==> config.mk <==
export PLATFORM = ihp-sg13g2
export DESIGN_NAME = gmii_tx_framer
export DESIGN_NICKNAME = d
export VERILOG_FILES = /design/src/rtl/gmii_pkg.sv /design/src/rtl/crc32_d8.sv /design/src/rtl/gmii_tx_framer.sv
export SDC_FILE = /design/constraint.sdc
export NUM_CORES = 1
export LEC_CHECK = 0
export ABC_AREA = 1
export BUFFER_PORTS_ARGS = -buffer_cell sg13g2_buf_2
export CORE_MARGIN = 24
export CORE_UTILIZATION = 36
export DETAILED_ROUTE_END_ITERATION = 10
export HOLD_SLACK_MARGIN = 0.12
export PLACE_DENSITY_LB_ADDON = 0.2
export REMOVE_ABC_BUFFERS = 1
export SYNTH_ARGS = -nofsm -noshare
export SYNTH_HDL_FRONTEND = slang
export SYNTH_HIERARCHICAL = 1
export SYNTH_SLANG_ARGS = --single-unit
==> constraint.sdc <==
create_clock -name tx_clk -period 2.1 [get_ports tx_clk]
set_input_delay 0.42 -clock tx_clk [delete_from_list [all_inputs] [get_ports tx_clk]]
set_output_delay 0.42 -clock tx_clk [all_outputs]
set_load 0.02 [all_outputs]
==> src/rtl/gmii_pkg.sv <==
// Shared GMII constants, FSM state encoding and transmit beat payload.
package gmii_pkg;

  localparam logic [7:0]  GMII_PREAMBLE   = 8'h55;
  localparam logic [7:0]  GMII_SFD        = 8'hD5;
  localparam logic [31:0] CRC32_POLY_REFL = 32'hEDB88320;
  localparam logic [31:0] CRC32_INIT      = 32'hFFFFFFFF;

  localparam int unsigned BYTE_CNT_W = 11;
  localparam int unsigned CYC_CNT_W  = 8;

  typedef enum logic [2:0] {
    IDLE,
    PRE,
    SFD,
    DATA,
    PAD,
    FCS,
    IFG
  } tx_state_e;

  typedef struct packed {
    logic [7:0] data;
    logic       en;
    logic       er;
  } gmii_tx_t;

endpackage

==> src/rtl/crc32_d8.sv <==
// Combinational bytewise reflected CRC-32 step (LSB of data first).
module crc32_d8
  import gmii_pkg::*;
(
  input  logic [31:0] crc_in,
  input  logic [7:0]  data,
  output logic [31:0] crc_out_c
);

  logic [31:0] c;

  always_comb begin
    c = crc_in ^ {24'h000000, data};
    for (int i = 0; i < 8; i++) begin
      c = c[0] ? ((c >> 1) ^ CRC32_POLY_REFL) : (c >> 1);
    end
    crc_out_c = c;
  end

endmodule

==> src/rtl/gmii_tx_framer.sv <==
// GMII transmit framer: preamble/SFD, payload, zero pad, CRC-32 FCS, inter-frame gap.
module gmii_tx_framer
  import gmii_pkg::*;
#(
  parameter int unsigned PREAMBLE_BYTES  = 7,
  parameter int unsigned MIN_FRAME_BYTES = 60,
  parameter int unsigned IFG_BYTES       = 12
) (
  input  logic       tx_clk,
  input  logic       tx_reset_n,
  input  logic       link_up,
  input  logic [7:0] s_data,
  input  logic       s_valid,
  input  logic       s_last,
  input  logic       s_error,
  output logic       s_ready,
  output logic [7:0] txd,
  output logic       tx_en,
  output logic       tx_er,
  output logic       frame_done,
  output logic       underrun
);

  tx_state_e             state, state_d;
  logic [CYC_CNT_W-1:0]  cyc_cnt, cyc_cnt_d;
  logic [BYTE_CNT_W-1:0] byte_cnt, byte_cnt_d;
  logic [31:0]           crc, crc_d, crc_next_c, fcs_c;
  logic [7:0]            crc_data;
  logic                  done_pend, done_pend_d;
  logic                  frame_done_d, underrun_d;
  logic                  byte_cnt_max;
  gmii_tx_t              tx_q, tx_d;

  crc32_d8 u_crc (
    .crc_in    (crc),
    .data      (crc_data),
    .crc_out_c (crc_next_c)
  );

  assign s_ready      = (state == DATA);
  assign byte_cnt_max = &byte_cnt;
  assign crc_data     = (state == DATA) ? s_data : 8'h00;
  assign fcs_c        = ~crc;

  // Next-state and next-output decode; outputs land on the pins one cycle later.
  always_comb begin
    state_d      = state;
    cyc_cnt_d    = cyc_cnt;
    byte_cnt_d   = byte_cnt;
    crc_d        = crc;
    done_pend_d  = 1'b0;
    tx_d         = '0;
    frame_done_d = 1'b0;
    underrun_d   = 1'b0;
    unique case (state)
      IDLE: begin
        if (s_valid && link_up) state_d = PRE;
      end
      PRE: begin
        tx_d.data = GMII_PREAMBLE;
        tx_d.en   = 1'b1;
        cyc_cnt_d = cyc_cnt + 1'b1;
        if (32'(cyc_cnt) + 32'd1 >= PREAMBLE_BYTES) begin
          cyc_cnt_d = '0;
          state_d   = SFD;
        end
      end
      SFD: begin
        tx_d.data = GMII_SFD;
        tx_d.en   = 1'b1;
        state_d   = DATA;
      end
      DATA: begin
        tx_d.en = 1'b1;
        if (s_valid) begin
          tx_d.data = s_data;
          tx_d.er   = s_error;
          crc_d     = crc_next_c;
          if (!byte_cnt_max) byte_cnt_d = byte_cnt + 1'b1;
          if (s_last) begin
            state_d = (32'(byte_cnt) + 32'd1 < MIN_FRAME_BYTES) ? PAD : FCS;
          end
        end else begin
          // Starved mid-frame: poison the frame in-band and drop the FCS.
          tx_d.er    = 1'b1;
          underrun_d = 1'b1;
          state_d    = IFG;
        end
      end
      PAD: begin
        tx_d.en = 1'b1;
        crc_d   = crc_next_c;
        if (!byte_cnt_max) byte_cnt_d = byte_cnt + 1'b1;
        if (32'(byte_cnt) + 32'd1 >= MIN_FRAME_BYTES) state_d = FCS;
      end
      FCS: begin
        tx_d.data = 8'(fcs_c >> {cyc_cnt[1:0], 3'b000});
        tx_d.en   = 1'b1;
        cyc_cnt_d = cyc_cnt + 1'b1;
        if (cyc_cnt[1:0] == 2'd3) begin
          cyc_cnt_d   = '0;
          done_pend_d = 1'b1;
          state_d     = IFG;
        end
      end
      IFG: begin
        crc_d        = CRC32_INIT;
        byte_cnt_d   = '0;
        frame_done_d = done_pend;
        cyc_cnt_d    = cyc_cnt + 1'b1;
        if (32'(cyc_cnt) + 32'd1 >= IFG_BYTES) begin
          cyc_cnt_d = '0;
          state_d   = IDLE;
        end
      end
      default: state_d = IDLE;
    endcase
  end

  always_ff @(posedge tx_clk or negedge tx_reset_n) begin
    if (!tx_reset_n) begin
      state      <= IDLE;
      cyc_cnt    <= '0;
      byte_cnt   <= '0;
      crc        <= CRC32_INIT;
      done_pend  <= 1'b0;
      tx_q       <= '0;
      frame_done <= 1'b0;
      underrun   <= 1'b0;
    end else begin
      state      <= state_d;
      cyc_cnt    <= cyc_cnt_d;
      byte_cnt   <= byte_cnt_d;
      crc        <= crc_d;
      done_pend  <= done_pend_d;
      tx_q       <= tx_d;
      frame_done <= frame_done_d;
      underrun   <= underrun_d;
    end
  end

  assign txd   = tx_q.data;
  assign tx_en = tx_q.en;
  assign tx_er = tx_q.er;

endmodule

* Word level (Yosys, flattened, before mapping)
Cells that the tools add are included.
Storage, ports and cells: flip-flop bits (word level) 67, latch bits 0, RAM bits 0, memory bits (read-only) 0, bits of input ports 14, memories kept 0
Cells by class: $add $sub $neg 4, multiply operators 0, divide/modulo/power cells 0, order comparisons 4, eq/ne operators 14, shift operators 1, mux-type cells 37, bitwise operators 10, reduce and logical (&&, ||, !) cells 8
Operators with widths (number):
- 32-bit two-way mux | 9
- 13-bit NOT with 14-bit output | 8
- 32-bit one-hot mux with 3 select lines | 1
- 8-bit two-way mux | 5
- 11-bit one-hot mux with 3 select lines | 1
- 32-bit by 3-bit greater-or-equal comparator with 1-bit output (second input constant) | 1
- 32-bit by 6-bit less-than comparator with 1-bit output (second input constant) | 1
- 32-bit NOT | 1
- 8-bit one-hot mux with 4 select lines | 1
- 32-bit by 5-bit >> shifter with 8-bit output | 1
- 32-bit by 8-bit bitwise XOR with 32-bit output | 1
- 8-bit one-hot mux with 3 select lines | 1
- 11-bit two-way mux | 2
- 3-bit two-way mux | 7
- 3-bit one-hot mux with 7 select lines | 1
- 11-bit by 1-bit adder with 12-bit output (second input constant) | 1
- 12-bit by 6-bit greater-or-equal comparator with 1-bit output (second input constant) | 1
- 2-bit inequality test (second input constant) | 6
- 11-bit by 1-bit adder with 11-bit output (second input constant) | 1
- 11-bit AND reduction | 1
- 8-bit by 1-bit adder with 9-bit output (second input constant) | 1
- 3-bit == test (second input constant) | 3
- 9-bit by 4-bit greater-or-equal comparator with 1-bit output (second input constant) | 1
- 1-bit two-way mux | 9
- other kinds (11) | 13

* Longest topological paths before layout
Gate-level depths: netlist of the first run.
depth in word-level cells 21, mapped depth 15, depth with buffers taken out 13

* Modules after synthesis
Netlist of the first run, hierarchy kept.
By module, submodules not included:
- gmii_tx_framer | times used 1, cells an instance 409, area an instance 6163.2 um2, sequential area each 3282.2 um2
- crc32_d8 | times used 1, cells an instance 121, area an instance 1449.7 um2, sequential area each 0.0 um2

* Worst setup path before layout of the first run
No wires, ideal clock.
path kind register to register, start point reg state[2], end point reg crc[19], arrival 1584 ps, required time 1973 ps, setup slack 390 ps, stages on the path, launching flop included 11, buffers on the path 1, cells stage by stage dfrbpq_1 inv_2 nand3_1 buf_1 nor2b_1 xnor2_1 xnor2_1 xnor2_1 nand3b_1 nand2_1 o21ai_1
Between the ends: elaborated cells on any way between the ends 25, those cells by class eq/ne: 4; mux: 11; bitwise: 8; reduce/logical: 2
RTL lines:
- start, declared | line gmii_tx_framer.sv:24 | tx_state_e state, state_d;
- start signal, assigned | line gmii_tx_framer.sv:131 | state <= state_d;
- 3-bit by 2-bit == test with 1-bit output (*) | line gmii_tx_framer.sv:42 | assign crc_data = (state == DATA) ? s_data : 8'h00;
- 8-bit two-way mux (*) | line gmii_tx_framer.sv:42
- named net crc_data[3] | line gmii_tx_framer.sv:28 | logic [7:0] crc_data;
- 32-bit by 8-bit bitwise XOR with 32-bit output (*) | line crc32_d8.sv:13 | c = crc_in ^ {24'h000000, data};
- 32-bit two-way mux (*) (5 in series) | line crc32_d8.sv:15 | c = c[0] ? ((c >> 1) ^ CRC32_POLY_REFL) : (c >> 1);
- 13-bit NOT with 14-bit output (no line)
- 32-bit two-way mux (*) | line crc32_d8.sv:15
- 13-bit NOT with 14-bit output (no line)
- 32-bit two-way mux (*) | line crc32_d8.sv:15
- 13-bit NOT with 14-bit output (no line)
- 32-bit two-way mux (*) | line crc32_d8.sv:15
- named net crc_next_c[19] | line gmii_tx_framer.sv:27 | logic [31:0] crc, crc_d, crc_next_c, fcs_c;
- 32-bit two-way mux | line gmii_tx_framer.sv:75 | if (s_valid) begin
- 32-bit one-hot mux with 3 select lines (*) | line gmii_tx_framer.sv:55 | unique case (state)
- end signal, assigned | line gmii_tx_framer.sv:134 | crc <= crc_d;
- end, declared | line gmii_tx_framer.sv:27
Mark *: on every way through the listed nets, which the timed path passes. The rest lies on a longest branch. The select of a mux whose other input is x is not followed. A chain may end at the register's enable or synchronous reset.

* Final worst setup path of the first run
start point reg state[2], end point reg crc[20]
Between the ends: elaborated cells on any way between the ends 24, those cells by class eq/ne: 4; mux: 11; bitwise: 7; reduce/logical: 2
RTL lines (line):
- 3-bit by 2-bit == test with 1-bit output (*) | gmii_tx_framer.sv:42
- 8-bit two-way mux (*) | gmii_tx_framer.sv:42
- named net crc_data[3] | gmii_tx_framer.sv:28
- 32-bit by 8-bit bitwise XOR with 32-bit output (*) | crc32_d8.sv:13
- 32-bit two-way mux (*) (4 in series) | crc32_d8.sv:15
- 13-bit NOT with 14-bit output (no line)
- 32-bit two-way mux (*) (2 in series) | crc32_d8.sv:15
- 13-bit NOT with 14-bit output (no line)
- 32-bit two-way mux (*) | crc32_d8.sv:15
- 13-bit NOT with 14-bit output (no line)
- 32-bit two-way mux (*) | crc32_d8.sv:15
- named net crc_next_c[20] | gmii_tx_framer.sv:27
- 32-bit two-way mux | gmii_tx_framer.sv:75
- 32-bit one-hot mux with 3 select lines (*) | gmii_tx_framer.sv:55
Marked as above.

==> results of run 1 <==
## routing by layer
metal	track usage	part of all wire	vias up
Metal1	-	-	1927
Metal5	0	0.0029	-
Metal3	0.0937	0.46	48
Metal2	0.131	0.52	1597
Metal4	0	0.013	3
## final timing paths
| check | slack [ps] | startpoint | end |
|---|---|---|---|
| max | 190 | state[2] | crc[20] |
| min | 260 | done_pend | frame_done |
| max reg2reg | 190 | state[2] | crc[20] |
| min reg2reg | 260 | done_pend | frame_done |
| max in group asynchronous | 1210 | tx_reset_n | tx_er |
| min in group asynchronous | 360 | tx_reset_n | crc[5] |
## critical path, delay by kind of cell, from the launching register on
kind | cells | cell delay, ps
AND/OR/NAND/NOR | 9 | 890
buffers and inverters | 2 | 220
AO/OA/AOI/OAI | 1 | 110
flip-flops | 1 | 220
XOR/XNOR | 1 | 310
## registers in the layout (all words and copies together) (netlist names)
register,cells
crc,32
byte_cnt,11
cyc_cnt,8
txd,8
state,3
done_pend,1
frame_done,1
tx_en,1
tx_er,1
underrun,1
## cells by family (layout without fill, tap and decap cells)
group                  count (synthesis)  count (layout)  share of synthesized area
XOR/XNOR                              77              77                      0.147
flip-flops                            67              67                      0.431
buffers and inverters                 79             178                     0.0705
AND/OR/NAND/NOR                      220             220                      0.243
AO/OA/AOI/OAI                         87              87                      0.108
## through the flow
| stage | hold slack (ps) | setup WS (ps) |
|---|---|---|
| 4_1_cts | 258 | 112 |
| 3_3_place_gp | 250 | 240 |
| 2_1_floorplan | 246 | 136 |
| 5_1_grt | 269 | 37.8 |
| 6_report | 256 | 188 |
| 3_5_place_dp | 249 | 144 |
## synthesized netlist by cell type
library cell / n
buf_4: 3
nand2_2: 14
nand2b_1: 4
and2_1: 3
o21ai_1: 52
buf_1: 8
nor3_2: 2
nor2b_2: 2
nor2_1: 16
nand2_1: 116
a22oi_1: 9
nor2b_1: 12
xor2_1: 12
inv_1: 59
nand2b_2: 2
inv_2: 6
nand4_1: 1
nand3b_1: 8
dfrbpq_1: 67
buf_8: 3
a21oi_1: 21
xnor2_1: 65
nor2_2: 4
a21o_1: 5
nand3_1: 27
nor3_1: 9
## area by class of cell
cell class              instances  area (um^2)
repair buffers                 83          660
flip-flops and latches         67         3280
fillers                      1261        11300
inverters                      65          365
multi-input cells             384         3800
clock inverters                13         70.8
clock buffers                  17          749
## repair_timing
item                                    CTS  global route
setup buffers                             0             8
resized for setup                         0             1
endpoints found under the setup margin    0             3
==> impl_metrics.csv, run 1 <==
group,metric,value,unit
worst_setup_path,critPathMaxStageDelay,310,ps
worst_setup_path,cpMostUsedCell,"nand2_1",
clock_tree,cts_buffers,17,
layout,final_cells,629,
clock_tree,htree_levels,4,
sta,setup_tns,0,ps
layout,area_delta_synth_final,17.2,%
grt,grt_max_degree,17,
worst_setup_path,cp.arrival,2070,ps
sta,setup_viol,0,
routing,ant_nets,0,
die,io_pins,27,
placed_design,hpwl,11.5,mm
clock_tree,cts_root_buffer,"buf_8",
die,initial_utilization,0.376,
routing,dr.pass1.iters,4,
sta,slew_headroom,0.860,
placed_design,io_buffers,26,
routing,finalWirelength,14.8,mm
sta,drv_fanout,1,
sta,fmax,523,MHz
worst_setup_path,path_class,"register to register",
worst_setup_path,crit_slowest_cell,"xnor2_1",
synth,syn_area,7610,um^2
grt,grt_pass1_wl,23.3,mm
die,chipWidth,193,um
grt,grt_pass1_vias,3728,
grt,grt.overflow.total,0,
placed_design,placed_area,8040,um^2
synth,synthTopCellsByArea,"dfrbpq_1 43%, xnor2_1 12%, nand2_1 11%",
worst_setup_path,path_max_fanout,7,
sta,slew_violations,0,
outcome,violations,"fanout limit",
clock_tree,cts_tree,"done",
run,drv_cap,0,
die,fp.dieArea,37400,um^2
layout,finalNetCount,632,
placed_design,dp.cells,591,
routing,via_count,3575,
layout,diodes,0,
routing,drt-metal2-wl,7.72,mm
worst_setup_path,crit_path_end_kind,"register",
grt,antenna_found_initial,0,
layout,mostFrequentLayoutCells,"116 x nand2_1, 72 x inv_1, 67 x dfrbpq_1",
sta,period_needed,1910,ps
layout,final_util,0.440,
clock_tree,clk_pin_slew_worst_paths,30,ps
routing,drc_errors,0,
die,rows,37,
routing,viasPerCell,5.68,
placed_design,routabilityCongestion,0.491,
worst_hold_path,min_path_type,"register to register",
die,design.core.area,20300,um^2
layout,drive_above_1_share,0.122,
synth,ys_ff_latch,67,
die,die_h,193,um
die,num_tap_cells,0,
synth,yosysWarnings,4,
sta,tightest_slew,351,ps
synth,synth.top_cell.area_share,0.431,
sta,skew,7.28,ps
layout,stdcell_area,8930,um^2
routing,wl_per_cell,23.5,um
synth,syn_inst,530,
worst_setup_path,cp_cell_sequence,"inv_2 > nand3_1 > buf_4 > nor2b_1 > xnor2_1 > nand2_1 > nand2_1 > nand2_1 > nand2_1 > nand2_1 > nand3_1 > nand2_1 > o21ai_1",
routing,drt_iter0_markers,101,
worst_setup_path,required,2250,ps
synth,ys_types,26,
clock_tree,clock_path_buffers,2,
synth,yosysTopAreaCell,"dfrbpq_1",
clock_tree,cts_hold_buf,0,
outcome,outcome,"finished, violations left",
grt,track_usage,0.0551,
clock_tree,clk_latency,290,ps
routing,route.metal3.wl,6.84,mm
worst_setup_path,cp-start-kind,"register",
synth,avgSynthCellArea,14.4,um^2
worst_hold_path,hold_depth,1,
sta,finalCritPeriodShare,0.910,
synth,yosysSeqAreaShare,0.431,
sta,final_hold_viol_count,0,
layout,final_common_cell,"nand2_1",
clock_tree,clock_sinks,67,
worst_setup_path,worstRegToRegCells,13,
sta,rsz0062_at_grt,"false",
routing,wl_metal4,186,um
Power of run 1 is not shown: default switching activity piles up to over one toggle a cycle in this logic, so the estimate is an artifact.
==> inputs of run 2 (changes only) <==
==> constraint.sdc (replaced) <==
create_clock -name tx_clk -period 2.1 [get_ports tx_clk]
set_input_delay 0.63 -clock tx_clk [delete_from_list [all_inputs] [get_ports tx_clk]]
set_output_delay 0.63 -clock tx_clk [all_outputs]
set_load 0.02 [all_outputs]
==> run 2 against run 1 <==
  * Setup slack better by 42 ps
  * Final cell count is 0.16% lower
  * Via count is 1.7% higher
  * Critical path depth is 2 lower
  * The run still ends with fanout limit unresolved
  * Sequential share of layout area hardly changed
  * Core utilization is 0.054 points lower
  * Flip-flop and latch count stayed put
  * Wire length is 3.0% higher
  * Worst hold slack hardly changed
  * Die area stayed put
==> impl_metrics.csv, run 2 (synthesized netlist as in run 1, its figures left out) <==
group,metric,value,unit
grt,antenna_found_initial,0,
layout,largestRegisters,"crc (32), byte_cnt (11)",
worst_setup_path,path_max_fanout,8,
clock_tree,clock_path_buffers,2,
sta,period_needed,1870,ps
layout,finalNetCount,631,
clock_tree,clock_sinks,67,
clock_tree,cts_buffers,17,
placed_design,hpwl,11.5,mm
die,die_h,193,um
layout,final_cells,628,
die,design.core.area,20300,um^2
routing,via_count,3637,
routing,drt_iter0_markers,135,
grt,track_usage,0.0568,
grt,grt_max_degree,17,
worst_setup_path,critPathMaxStageDelay,280,ps
layout,drive_above_1_share,0.126,
clock_tree,cts_root_buffer,"buf_8",
grt,grt.overflow.total,0,
clock_tree,htree_levels,4,
routing,ant_nets,0,
layout,top_register,"crc",
sta,slew_headroom,0.864,
die,io_pins,27,
run,drv_cap,0,
sta,setup_viol,0,
outcome,outcome,"finished, violations left",
sta,drv_fanout,1,
grt,grt_pass1_vias,3699,
worst_setup_path,cp_cell_sequence,"inv_2 > nand3_1 > buf_2 > nor2b_1 > xnor2_1 > xnor2_1 > nand2_1 > nand2_1 > buf_1 > xnor2_1 > o21ai_1",
worst_setup_path,cp-start-kind,"register",
placed_design,io_buffers,26,
routing,drc_errors,0,
outcome,violations,"fanout limit",
layout,final_common_cell,"nand2_1",
layout,area_delta_synth_final,17.1,%
sta,rsz0062_at_grt,"false",
routing,viasPerCell,5.79,
layout,largest_reg_flops,32,
worst_setup_path,required,2250,ps
routing,wl_per_cell,24.3,um
sta,final_hold_viol_count,0,
die,fp.dieArea,37400,um^2
sta,skew,13.3,ps
layout,diodes,0,
worst_setup_path,crit_path_end_kind,"register",
die,rows,37,
clock_tree,clk_pin_slew_worst_paths,30,ps
clock_tree,ctsResizeCount,0,
sta,tightest_slew,342,ps
worst_setup_path,cp.arrival,2020,ps
placed_design,routabilityCongestion,0.474,
worst_setup_path,critPathTopFamily,"XOR/XNOR gates",
sta,setup_tns,0,ps
die,chipWidth,193,um
worst_setup_path,crit_slowest_cell,"xnor2_1",
sta,slew_violations,0,
sta,finalCritPeriodShare,0.890,
worst_setup_path,cpMostUsedCell,"xnor2_1",
worst_setup_path,path_class,"register to register",
worst_hold_path,min_path_type,"register to register",
sta,fmax,535,MHz
die,num_tap_cells,0,
layout,fillers,1247,
grt,grt_pass1_wl,23.9,mm
routing,finalWirelength,15.2,mm
die,initial_utilization,0.376,
placed_design,dp.cells,590,
layout,mostFrequentLayoutCells,"116 x nand2_1, 72 x inv_1, 67 x dfrbpq_1",
clock_tree,clk_latency,300,ps
clock_tree,cts_tree,"done",
worst_setup_path,critPathBufInv,3,
routing,dr.pass1.iters,4,
-- run 2: path summary, 6_finish.rpt --
| path | end | depth (start not counted) | slack (ps) | startpoint |
|---|---|---|---|---|
| setup / recovery | crc[27] | 11 | 230 | state[2] |
| hold / removal | frame_done | 1 | 260 | done_pend |
| setup reg to reg | crc[27] | 11 | 230 | state[2] |
| min in group asynchronous | txd[5] | 1 | 580 | tx_reset_n |
| max in group asynchronous | byte_cnt[9] | 3 | 990 | tx_reset_n |
| hold reg to reg | frame_done | 1 | 260 | done_pend |
-- run 2: per-layer routing --
metal / track usage / routed length, um
Metal2: 0.139 / 7740
Metal3: 0.0934 / 7030
Metal4: 0 / 467
Metal5: 0 / 0
-- run 2: repair_timing --
action | 4_1_cts | 5_1_grt
hold buffers | 0 | 0
setup buffers | 0 | 8
endpoints found under the setup margin | 0 | 6
-- run 2: worst register-to-register path, delay by kind of cell, from the launching register on --
| family | cells | stage delay, ps |
|---|---|---|
| compound gates | 1 | 110 |
| xor+xnor | 3 | 580 |
| simple gates | 4 | 470 |
| flops | 1 | 230 |
| buf+inv | 3 | 340 |
-- run 2: final cells by class --
| cell class | instances | area (um^2) | share of cell area |
|---|---|---|---|
| multi-input combinational | 384 | 3790 | 0.426 |
| timing repair buffer | 82 | 653 | 0.0733 |
| inverter | 65 | 365 | 0.0409 |
| clock inverter | 13 | 70.8 | 0.00794 |
| clock buffer | 17 | 749 | 0.0841 |
| sequential | 67 | 3280 | 0.368 |
-- run 2: stage by stage --
stage | instance area, um^2 | setup slack, ps | hold slack, ps | util
2_1_floorplan | 7440 | 89.6 | 246 | -
3_3_place_gp | 8030 | 78.3 | 249 | 0.396
3_5_place_dp | 8030 | 74.0 | 251 | 0.396
4_1_cts | 8850 | 161 | 259 | 0.437
5_1_grt | 8910 | 32.4 | 267 | 0.440
6_report | 8910 | 231 | 256 | 0.440
Power of run 2 is left out for the same reason.
==> inputs of run 3 (changes only) <==
CELL_PAD_IN_SITES_DETAIL_PLACEMENT = 1   (was unset)
CELL_PAD_IN_SITES_GLOBAL_PLACEMENT = 1   (was unset)
==> run 3 against run 2 <==
  * The run still ends with fanout limit unresolved
  * Sequential share of layout area barely moved
  * Register-to-register slack lost 30 ps
  * Worst hold slack better by 1.9 ps
  * Core utilization up 0.054 points
  * Cell area is 0.12% higher
  * Flip-flop and latch count unchanged
  * Non-clock buffer count rose by 1
  * Largest cell class unchanged
==> impl_metrics.csv, run 3 (synthesized netlist as in run 1, its figures left out) <==
group,metric,value,unit
sta,tightest_slew,403,ps
layout,area_delta_synth_final,17.2,%
worst_setup_path,worstRegToRegCells,12,
clock_tree,clk_latency,300,ps
sta,finalCritPeriodShare,0.902,
layout,mostFrequentLayoutCells,"116 x nand2_1, 72 x inv_1, 67 x dfrbpq_1",
die,initial_utilization,0.376,
layout,diodes,0,
worst_setup_path,cp_cell_sequence,"inv_2 > nand3_1 > buf_2 > nor2b_1 > xnor2_1 > nand2_1 > nand2_1 > nand2_1 > nand2_2 > buf_1 > xnor2_1 > o21ai_1",
routing,viasPerCell,5.86,
worst_setup_path,required,2260,ps
layout,drive_above_1_share,0.129,
worst_hold_path,hp-start,"done_pend",
worst_setup_path,timing.rr.start,"state[2]",
routing,drt-metal2-wl,9.43,mm
placed_design,io_buffers,26,
sta,setup_tns,0,ps
routing,drc_errors,0,
run,drv_cap,0,
routing,wl_metal4,206,um
placed_design,dp.cells,591,
worst_setup_path,path_class,"register to register",
worst_setup_path,cpMostUsedCell,"nand2_1",
sta,drv_fanout,1,
worst_setup_path,crit_path_end_kind,"register",
routing,wl_per_cell,27.0,um
die,design.core.area,20300,um^2
worst_setup_path,path_max_fanout,8,
routing,via_count,3687,
placed_design,placed_area,8040,um^2
routing,route.metal3.wl,7.37,mm
layout,top_register,"crc",
grt,grt_max_degree,17,
routing,finalWirelength,17.0,mm
clock_tree,ctsResizeCount,0,
die,chipWidth,193,um
grt,antenna_found_initial,0,
placed_design,routabilityCongestion,0.472,
layout,stdcell_area,8930,um^2
sta,fmax,528,MHz
die,io_pins,27,
clock_tree,cts_tree,"done",
die,rows,37,
worst_hold_path,min_path_type,"register to register",
worst_setup_path,r2r_setup_slack,210,ps
clock_tree,htree_levels,4,
worst_setup_path,cp-start-kind,"register",
sta,rsz0062_at_grt,"false",
clock_tree,cts_root_buffer,"buf_8",
worst_setup_path,crit_slowest_cell,"xnor2_1",
outcome,violations,"fanout limit",
layout,final_cells,629,
grt,grt_pass1_vias,3975,
sta,setup_viol,0,
sta,skew,4.23,ps
routing,ant_nets,0,
layout,largest_reg_flops,32,
grt,grt.overflow.total,0,
sta,slew_headroom,0.839,
grt,track_usage,0.0645,
worst_setup_path,worstSetupStartpoint,"state[2]",
clock_tree,cts_buffers,17,
sta,final_hold_viol_count,0,
die,die_h,193,um
worst_setup_path,critPathTopFamily,"simple AND/OR/NAND/NOR gates",
grt,grt_pass1_wl,27.1,mm
layout,finalNetCount,632,
worst_setup_path,critPathBufInv,3,
placed_design,hpwl,13.2,mm
worst_setup_path,critPathMaxStageDelay,260,ps
clock_tree,clk_pin_slew_worst_paths,30,ps
die,fp.dieArea,37400,um^2
routing,dr.pass1.iters,4,
outcome,outcome,"finished, violations left",
die,num_tap_cells,0,
sta,slew_violations,0,
sta,period_needed,1890,ps
worst_setup_path,path_depth,12,
clock_tree,cts_hold_buf,0,
worst_setup_path,cp.arrival,2060,ps
worst_setup_path,timing.rr.end,"crc[25]",
clock_tree,clock_path_buffers,2,
worst_setup_path,crit_path_end,"crc[25]",
routing,drt_iter0_markers,150,
clock_tree,clock_sinks,67,
layout,largestRegisters,"crc (32), byte_cnt (11)",
layout,final_common_cell,"nand2_1",
==> run 3: cell count changes in the layout (fill, tap and decap cells not counted), sizes merged <==
cell,previous run,this run
buf,99,100
==> run 3: worst min-delay path by stage <==
| stage | to | slack (ps) | depth (start not counted) |
|---|---|---|---|
| 2_1_floorplan | frame_done | 250 | 1 |
| 3_3_place_gp | frame_done | 250 | 1 |
| 3_5_place_dp | frame_done | 250 | 1 |
| 4_1_cts | frame_done | 260 | 1 |
| 5_1_grt | frame_done | 260 | 1 |
| 6_report | frame_done | 260 | 1 |
==> run 3: routing by layer <==
layer	vias to the layer above	part of all wire	track usage
Metal2	1716	0.55	0.165
Metal5	-	0	0
Metal1	1930	-	-
Metal4	0	0.012	0
Metal3	41	0.43	0.100
==> run 3: final cells by class <==
cell class	instances	area, um^2
Sequential cell	67	3280
Clock buffer	17	749
Fill cell	1452	11300
Multi-Input combinational cell	384	3790
Timing Repair Buffer	83	664
Clock inverter	13	70.8
Inverter	65	365
==> run 3: repair_timing <==
action,4_1_cts,5_1_grt
hold endpoints to repair,0,0
endpoints found under the setup margin,0,5
setup buffers,0,8
==> run 3: worst reg2reg max path: cells and delay by family, from the launching register on <==
family                    cells  stage delay [ps]
AOI/OAI and AO/OA             1              100
xor gates and xnor gates      2              360
buffers and inverters         3              370
DFF                           1              220
and+or+nand+nor               6              710
==> run 3: through the flow <==
stage	hold slack (ps)	utilization	setup WS [ps]
after floorplan	246	-	89.6
after global placement	250	0.397	47.2
after detailed placement	249	0.397	-25.2
after CTS	256	0.437	90.3
after global routing	264	0.440	6.34
final	258	0.440	205
Power of run 3 is left out for the same reason.
